## src/rtl/clk_div_pkg.sv

```systemverilog
// Shared definitions for the programmable dot-clock divider channels.
package clk_div_pkg;

  // Smallest usable divisor: one high cycle, one low cycle.
  localparam int unsigned DIV_MIN   = 2;
  // Widest divisor the helper functions operate on.
  localparam int unsigned MAX_DIV_W = 32;

  typedef enum logic {
    IDLE = 1'b0,
    RUN  = 1'b1
  } ch_state_e;

  // Divisors of 0 or 1 cannot form a clock, so they are promoted to 2.
  function automatic logic [MAX_DIV_W-1:0] clamp_div(input logic [MAX_DIV_W-1:0] v);
    return (v < DIV_MIN) ? DIV_MIN : v;
  endfunction

  // High-phase length; odd divisors give the extra cycle to the high phase.
  function automatic logic [MAX_DIV_W-1:0] high_len(input logic [MAX_DIV_W-1:0] d);
    return (d >> 1) + {{(MAX_DIV_W-1){1'b0}}, d[0]};
  endfunction

endpackage

```

## src/rtl/clk_div_chan.sv

```systemverilog
// One divider channel: IDLE/RUN control, period counter and pending divisor.
module clk_div_chan
  import clk_div_pkg::*;
#(
  parameter int DIV_W       = 8,
  parameter int DEFAULT_DIV = 8
) (
  input  logic             clk,
  input  logic             rst_n,
  input  logic             ch_en,
  input  logic             div_load,
  input  logic [DIV_W-1:0] div_value,
  output logic             div_out,
  output logic             tick,
  output logic             ch_active,
  output logic             div_pend
);

  localparam logic [DIV_W-1:0] RST_DIV = DIV_W'(clamp_div(32'(DEFAULT_DIV)));

  ch_state_e        state_q;
  logic [DIV_W-1:0] cnt_q;
  logic [DIV_W-1:0] div_q;
  logic [DIV_W-1:0] pend_div_q;
  logic             pend_q;
  logic             div_out_q;
  logic             tick_q;

  logic [DIV_W-1:0] load_val_d;
  logic [DIV_W-1:0] high_len_d;
  logic [DIV_W-1:0] cnt_d;
  logic             wrap_d;

  // Divisor capture is always clamped, so div_q never holds a value below 2.
  assign load_val_d = DIV_W'(clamp_div(32'(div_value)));
  assign high_len_d = DIV_W'(high_len(32'(div_q)));
  assign wrap_d     = (cnt_q == (div_q - DIV_W'(1)));
  assign cnt_d      = wrap_d ? '0 : (cnt_q + DIV_W'(1));

  // Channel state machine; outputs are registered alongside the counter so
  // div_out/tick are aligned with the phase held in cnt_q.
  always_ff @(posedge clk or negedge rst_n) begin
    if (!rst_n) begin
      state_q    <= IDLE;
      cnt_q      <= '0;
      div_q      <= RST_DIV;
      pend_div_q <= RST_DIV;
      pend_q     <= 1'b0;
      div_out_q  <= 1'b0;
      tick_q     <= 1'b0;
    end else begin
      case (state_q)
        IDLE: begin
          cnt_q     <= '0;
          pend_q    <= 1'b0;
          div_out_q <= 1'b0;
          tick_q    <= 1'b0;
          // No period is in flight, so a new divisor can take effect at once.
          if (div_load) begin
            div_q <= load_val_d;
          end
          if (ch_en) begin
            state_q   <= RUN;
            div_out_q <= 1'b1;
            tick_q    <= 1'b1;
          end
        end
        RUN: begin
          if (wrap_d) begin
            cnt_q  <= '0;
            pend_q <= 1'b0;
            // A load coinciding with the wrap is newer than anything pending.
            if (div_load) begin
              div_q <= load_val_d;
            end else if (pend_q) begin
              div_q <= pend_div_q;
            end
            if (ch_en) begin
              div_out_q <= 1'b1;
              tick_q    <= 1'b1;
            end else begin
              state_q   <= IDLE;
              div_out_q <= 1'b0;
              tick_q    <= 1'b0;
            end
          end else begin
            cnt_q     <= cnt_d;
            div_out_q <= (cnt_d < high_len_d);
            tick_q    <= 1'b0;
            // Hold the new divisor until the current period has finished.
            if (div_load) begin
              pend_div_q <= load_val_d;
              pend_q     <= 1'b1;
            end
          end
        end
        default: begin
          state_q   <= IDLE;
          div_out_q <= 1'b0;
          tick_q    <= 1'b0;
        end
      endcase
    end
  end

  assign div_out   = div_out_q;
  assign tick      = tick_q;
  assign ch_active = (state_q == RUN);
  assign div_pend  = pend_q;

endmodule

```

## src/rtl/dot_clock_div.sv

```systemverilog
// Multi-channel programmable dot-clock divider; one independent channel per bit.
module dot_clock_div
  import clk_div_pkg::*;
#(
  parameter int NUM_CH      = 2,
  parameter int DIV_W       = 8,
  parameter int DEFAULT_DIV = 8
) (
  input  logic                    clk,
  input  logic                    rst_n,
  input  logic [NUM_CH-1:0]       ch_en,
  input  logic [NUM_CH-1:0]       div_load,
  input  logic [NUM_CH*DIV_W-1:0] div_value,
  output logic [NUM_CH-1:0]       div_out,
  output logic [NUM_CH-1:0]       tick,
  output logic [NUM_CH-1:0]       ch_active,
  output logic [NUM_CH-1:0]       div_pend
);

  // Channels share nothing but the clock and reset; no phase alignment.
  genvar gi;
  generate
    for (gi = 0; gi < NUM_CH; gi++) begin : g_ch
      clk_div_chan #(
        .DIV_W       (DIV_W),
        .DEFAULT_DIV (DEFAULT_DIV)
      ) u_chan (
        .clk       (clk),
        .rst_n     (rst_n),
        .ch_en     (ch_en[gi]),
        .div_load  (div_load[gi]),
        .div_value (div_value[gi*DIV_W +: DIV_W]),
        .div_out   (div_out[gi]),
        .tick      (tick[gi]),
        .ch_active (ch_active[gi]),
        .div_pend  (div_pend[gi])
      );
    end
  endgenerate

endmodule
```

## config.mk

```make
export PLATFORM = ihp-sg13g2
export DESIGN_NAME = dot_clock_div
export DESIGN_NICKNAME = d
export VERILOG_FILES = /design/src/rtl/clk_div_pkg.sv /design/src/rtl/clk_div_chan.sv /design/src/rtl/dot_clock_div.sv
export SDC_FILE = /design/constraint.sdc
export NUM_CORES = 1
export LEC_CHECK = 0
export BUFFER_PORTS_ARGS = -buffer_cell sg13g2_buf_2
export CAP_MARGIN = 20
export CORE_ASPECT_RATIO = 1.2
export CORE_MARGIN = 20
export CORE_UTILIZATION = 50
export DETAILED_ROUTE_END_ITERATION = 10
export PLACE_DENSITY = 0.69
export SETUP_SLACK_MARGIN = 0.4
export SYNTH_ARGS = -nofsm -noshare
export SYNTH_HDL_FRONTEND = slang
export SYNTH_SLANG_ARGS = --single-unit
```

## constraint.sdc

```tcl
create_clock -name clk -period 1.7 [get_ports clk]
set_clock_uncertainty 0.1 [all_clocks]
set_input_delay 0.51 -clock clk [delete_from_list [all_inputs] [get_ports clk]]
set_output_delay 0.51 -clock clk [all_outputs]
set_load 0.05 [all_outputs]
```

After elaboration in Yosys (flattened, before gate mapping) --
Cells that the tools add are included.
Word-level totals: bits in latches 0, RAM bits 0, bits of input ports 22, memory bits (read-only) 0, flip-flop bits (word level) 56, memories kept 0, output and inout bits 8
Operators by class: multiply operators 0, bitwise gates (word level) 4, equality and inequality tests 10, mux-type cells 38, reductions and logical operators 4, shifts and indexed selects 0, div/mod/pow operators 0, $lt $le $gt $ge 4, $add $sub $neg 6
Operators by type and width (number):
- 8-bit two-way mux | 14
- 8-bit one-hot mux with 2 select lines | 4
- 7-bit by 1-bit adder with 8-bit output | 2
- 8-bit by 1-bit adder with 8-bit output (second input constant) | 2
- 8-bit equality test | 2
- 8-bit by 2-bit less-than comparator with 1-bit output (second input constant) | 2
- 8-bit less-than comparator | 2
- 1-bit one-hot mux with 2 select lines | 8
- 8-bit by 1-bit subtractor with 8-bit output (second input constant) | 2
- 1-bit two-way mux | 12
- 3-bit != test (second input constant) | 4
- 3-bit AND reduction | 4
- 2-bit != test (second input constant) | 4
- 1-bit inverter | 4

Logic depth before layout (Yosys ltp) --
depth in word-level cells 6, depth in mapped cells 13

Modules after synthesis --
A second synthesis with hierarchy kept.
Second synthesis, totals: cell total of the unflattened synthesis 454, area, all modules 7213.8 um^2
By module, submodules not included:
- clk_div_chan | seq. area each 1371.7 um^2, instances 2, cells each 227, area an instance 3606.9 um^2

Worst setup path after synthesis --
OpenSTA, ideal clock, no wires.
path type reg2reg, from register g_ch[0].u_chan.div_q[0], to register g_ch[0].u_chan.div_out_q, data required time 1.462 ns, cell stages (with the launch flop) 11, period minus slack after synthesis 1.602 ns, data arrival time 1.364 ns, library setup time 0.138 ns, slack 0.098 ns, cell sequence dfrbpq_1 buf_16 nor3_2 and3_1 o21ai_1 a221oi_1 nand2_2 a21oi_2 a22oi_1 a21o_1 a221oi_1
On the way: cells in the longest elaborated chain, start to end 6, elaborated cells on any way between the ends 7
RTL lines:
- start, declared | line clk_div_chan.sv:23 | logic [DIV_W-1:0] div_q;
- start signal, assigned | line clk_div_chan.sv:60 | div_q <= load_val_d;
- start signal, assigned | line clk_div_chan.sv:74 | div_q <= load_val_d;
- start signal, assigned | line clk_div_chan.sv:76 | div_q <= pend_div_q;
- 8-bit by 1-bit subtractor with 8-bit output | line clk_div_chan.sv:37 | assign wrap_d = (cnt_q == (div_q - DIV_W'(1)));
- 8-bit equality test | line clk_div_chan.sv:37
- 8-bit two-way mux | line clk_div_chan.sv:38 | assign cnt_d = wrap_d ? '0 : (cnt_q + DIV_W'(1));
- 8-bit less-than comparator | line clk_div_chan.sv:88 | div_out_q <= (cnt_d < high_len_d);
- 1-bit two-way mux * | line clk_div_chan.sv:69 | if (wrap_d) begin
- 1-bit one-hot mux with 2 select lines * | line clk_div_chan.sv:52 | case (state_q)
- end signal, assigned | line clk_div_chan.sv:88
- end, declared | line clk_div_chan.sv:26 | logic div_out_q;
Mark *: on every way between the ends. The rest lies on a longest branch, timed or not. A chain may end at the register's enable or synchronous reset.

Final worst setup path --
from register g_ch[1].u_chan.div_q[0], to register g_ch[1].u_chan.div_out_q
On the way: cells in the longest elaborated chain, start to end 6, elaborated cells on any way between the ends 7
RTL lines (line):
- start, declared | clk_div_chan.sv:23
- start signal, assigned | clk_div_chan.sv:60
- start signal, assigned | clk_div_chan.sv:74
- start signal, assigned | clk_div_chan.sv:76
- 8-bit by 1-bit subtractor with 8-bit output | clk_div_chan.sv:37
- 8-bit equality test | clk_div_chan.sv:37
- 8-bit two-way mux | clk_div_chan.sv:38
- 8-bit less-than comparator | clk_div_chan.sv:88
- 1-bit two-way mux * | clk_div_chan.sv:69
- 1-bit one-hot mux with 2 select lines * | clk_div_chan.sv:52
- end signal, assigned | clk_div_chan.sv:88
- end, declared | clk_div_chan.sv:26
Marks and branches as above.

==> results.txt <==
The average vias per placed instance works out to 6.222. The first global-routing pass estimated 20,260 um of wire. Of the synthesized area, sequential elements account for 39.40%.

The run gives 590.0 MHz as the maximum frequency from static timing analysis. Clock latency on the worst-skew pair, taken at its later pin, is 0.24 ns. The routed length per instance works out to 22.45 um. The core region is 13,410 um2. The final max-slew violation count is 0, and the violation count after the first detailed-routing iteration is 245.

The element type at the critical path end is a flip-flop. Synthesis produced a netlist whose cell count is 477. For this floorplan the total number of well-tap instances is 0. The run finished with clean final reports.

The tools report the number of antenna violations at the first check in global routing as 0. Counting the fill cells in the layout gives 697. The required arrival time at the worst endpoint is 1.71 ns, and the chip width is 147.7 um. The die footprint came out at 25,010 um2. Port buffering added 29 buffers. Entering global routing, the biggest net connects 9 pins. Max-fanout violation count: 0. The die is 169.3 um tall. The longest clock path from root to sink contains 2 buffers. The cell area after technology mapping was 6964 um2. For the pin with the worst max-slew slack, the measured transition is 0.2815 ns.

The worst pin sits at a relative slew slack of 88.77%. The post-layout minimum cycle time is 1.695 ns, and the max-capacitance violation count is 0. TritonCTS built the clock tree.

Sort of element at the start of the critical path: a flip-flop. Number of vias after detailed routing: 3,553. The wire-length estimate of the detail-placed layout is 9735 um. The logs give 3,254 for the number of global-route vias before repair and 0 for the residual DRC count. The tools report the total number of yosys warnings as 1. The final number of hold-violating endpoints is 0, and the non-filler instance count after layout is 571.

STA puts the critical path data arrival time at 1.71 ns. Along the worst path, the maximum fanout reaches 5. In the layout the commonest cells are sg13g2_buf_1, sg13g2_dfrbpq_1, sg13g2_o21ai_1. The congestion estimate from routability-driven global placement came to 0.4810.

Row generation in the floorplan step produced 33 rows. Total of flip-flops plus latches after synthesis: 56. The wire length after detailed routing is 12,820 um, and the post-placement cell count is 522. The logs give 5.993 mW for the total power after layout and 51.92% for the initial standard-cell utilization of the core. Setup violations remaining at the end of the flow were counted as 0. The logs give 30 for the I/O pin total and 388.9 nW for the leakage power total. The remaining global-route overflow was 0; the number of buffers created by CTS was 9. Before antenna repair, the detailed router went through 4 iterations. Setup repair after global routing could not meet its margin everywhere.

The maximum level of the CTS H-tree was 3; the per-instance average area after synthesis was 14.60 um2. The kind of path behind the tightest hold check is flip-flop to flip-flop. The clock transition at the registers of the reported paths was 0.06 ns; the global routing usage summed across all routing layers was 6.995%. The synthesis-to-layout area growth works out to 15.61%. The worst-case IR drop observed on VDD is 10.53 mV.

In this run the remaining antenna-violating nets after routing total 0. For this design the ratio of total power to cell area is 744.5 nW/um2. The kind of critical path is flip-flop to flip-flop. For the final antenna diode count, the log shows 0.

The number of different library cells used by synthesis comes to 34. The net count of the finished layout is 588. The tightest hold path in the finished design has a slack of 0.2005 ns. Leading cell type in the layout, fill and taps excluded: sg13g2_buf_1. Of the cells placed in the final design, the portion with a size suffix greater than 1 is 23.12%. The number of nets handed over by synthesis was 499.

The cell chosen for the clock root was sg13g2_buf_4. After layout, the worst path uses 99.69% of the clock period. The run gives 56 as the number of clock sinks seen by CTS.
-- layout make-up --
| class | count | area [um2] | area share, % |
|---|---|---|---|
| timing repair buffer | 127 | 1297 | 16.11 |
| multi-input combinational | 347 | 3674 | 45.64 |
| inverter | 25 | 141.5 | 1.758 |
| sequential | 56 | 2756 | 34.23 |
| clock buffer | 16 | 181.4 | 2.254 |
-- final timing paths --
path / from / endpoint / slack (ns) / cells past startpoint
hold / removal: g_ch[1].u_chan.pend_div_q[3] / g_ch[1].u_chan.pend_div_q[3] / 0.20 / 2
setup reg to reg: g_ch[1].u_chan.div_q[0] / g_ch[1].u_chan.div_out / 0.005 / 12
hold reg to reg: g_ch[1].u_chan.pend_div_q[3] / g_ch[1].u_chan.pend_div_q[3] / 0.20 / 2
min in group asynchronous: rst_n / g_ch[1].u_chan.div_q[6] / 0.39 / 1
setup / recovery: g_ch[1].u_chan.div_q[0] / g_ch[1].u_chan.div_out / 0.005 / 12
max in group asynchronous: rst_n / g_ch[1].u_chan.pend_div_q[2] / 0.73 / 3
-- power by group --
part / total (mW) / switching [mW] / internal (mW)
registers: 2.70 / 0.300 / 2.40
clock network: 0.540 / 0.298 / 0.242
logic: 2.75 / 1.52 / 1.23
total: 5.99 / 2.12 / 3.87
-- flip-flops by register name, indices dropped and copies added, names as in the netlist --
| name | count |
|---|---|
| g_ch.u_chan.tick | 2 |
| g_ch.u_chan.ch_active | 2 |
| g_ch.u_chan.cnt_q | 16 |
| g_ch.u_chan.pend_div_q | 16 |
| g_ch.u_chan.div_pend | 2 |
| g_ch.u_chan.div_out | 2 |
| g_ch.u_chan.div_q | 16 |
-- worst max-delay path, cell delays in order (launching register included) --
cell	delay [ns]
sg13g2_dfrbpq_1	0.19
sg13g2_or2_2	0.17
sg13g2_or3_1	0.17
sg13g2_a21oi_2	0.06
sg13g2_o21ai_1	0.09
sg13g2_a221oi_1	0.13
sg13g2_buf_2	0.13
sg13g2_buf_1	0.07
sg13g2_buf_1	0.07
sg13g2_o21ai_1	0.07
sg13g2_a221oi_1	0.14
sg13g2_o21ai_1	0.11
sg13g2_a22oi_1	0.07
-- what timing repair did --
| item | in CTS | in global routing |
|---|---|---|
| pin swaps | 21 | 8 |
| cloned | 0 | 0 |
| setup buffers | 20 | 13 |
| setup endpoints to repair | 57 | 57 |
| hold buffers | 0 | 0 |
| gates resized for setup | 39 | 19 |
-- synthesized netlist by cell type --
cell type / number / share of area, %
sg13g2_buf_2: 5 / 0.65
sg13g2_nand3b_1: 1 / 0.18
sg13g2_or2_2: 1 / 0.16
sg13g2_and4_1: 1 / 0.21
sg13g2_nand3_1: 12 / 1.6
sg13g2_o21ai_1: 48 / 6.3
sg13g2_nor4_1: 4 / 0.63
sg13g2_dfrbpq_1: 56 / 39
sg13g2_or3_1: 3 / 0.55
sg13g2_buf_4: 9 / 1.9
sg13g2_nor2b_1: 18 / 2.3
sg13g2_xnor2_1: 12 / 2.5
sg13g2_nand2_1: 31 / 3.2
sg13g2_nand2b_1: 9 / 1.2
sg13g2_or4_1: 1 / 0.21
sg13g2_and2_1: 11 / 1.4
sg13g2_nand2_2: 5 / 0.78
sg13g2_nor3_1: 12 / 1.6
sg13g2_mux2_1: 20 / 5.2
sg13g2_nor3_2: 2 / 0.47
sg13g2_a22oi_1: 11 / 1.7
sg13g2_or2_1: 11 / 1.4
sg13g2_a221oi_1: 8 / 1.7
sg13g2_buf_16: 3 / 2.0
sg13g2_a21oi_2: 1 / 0.21
sg13g2_xor2_1: 14 / 2.9
sg13g2_buf_1: 29 / 3.0
sg13g2_a21oi_1: 47 / 6.1
sg13g2_inv_1: 25 / 2.0
sg13g2_and3_1: 5 / 0.91
sg13g2_a21o_1: 1 / 0.18
sg13g2_nor2_1: 49 / 5.1
sg13g2_buf_8: 3 / 1.0
sg13g2_nand4_1: 9 / 1.4
-- through the flow --
step                      setup slack, ns  area [um2]  setup TNS [ns]  util, %
after global routing             -0.09327        8050         -0.8722    60.02
after CTS                         0.01631        7858               0    58.59
final                            0.005207        8050               0    60.02
after floorplan                    0.1112        7172               0        -
after detailed placement         -0.08171        7317         -0.1670    54.56
after global placement           -0.04484        7317        -0.04484    54.56
-- routing by layer --
| layer | track usage [%] | wire (um) | up-vias |
|---|---|---|---|
| Metal4 | 0.1116 | 665 | 0 |
| Metal2 | 20.69 | 7543 | 1587 |
| Metal5 | 0 | 0 | - |
| Metal1 | - | - | 1845 |
| Metal3 | 8.715 | 4611 | 121 |
-- cell families after synthesis --
family                 after synthesis  share of synthesized area, %
AO/OA/AOI/OAI                      116                         16.15
XOR/XNOR                            26                         5.420
buffers and inverters               74                         10.47
flip-flops                          56                         39.40
multiplexers                        20                         5.211
AND/OR/NAND/NOR                    185                         23.35
No activity file was read; power rests on OpenSTA's default activity.
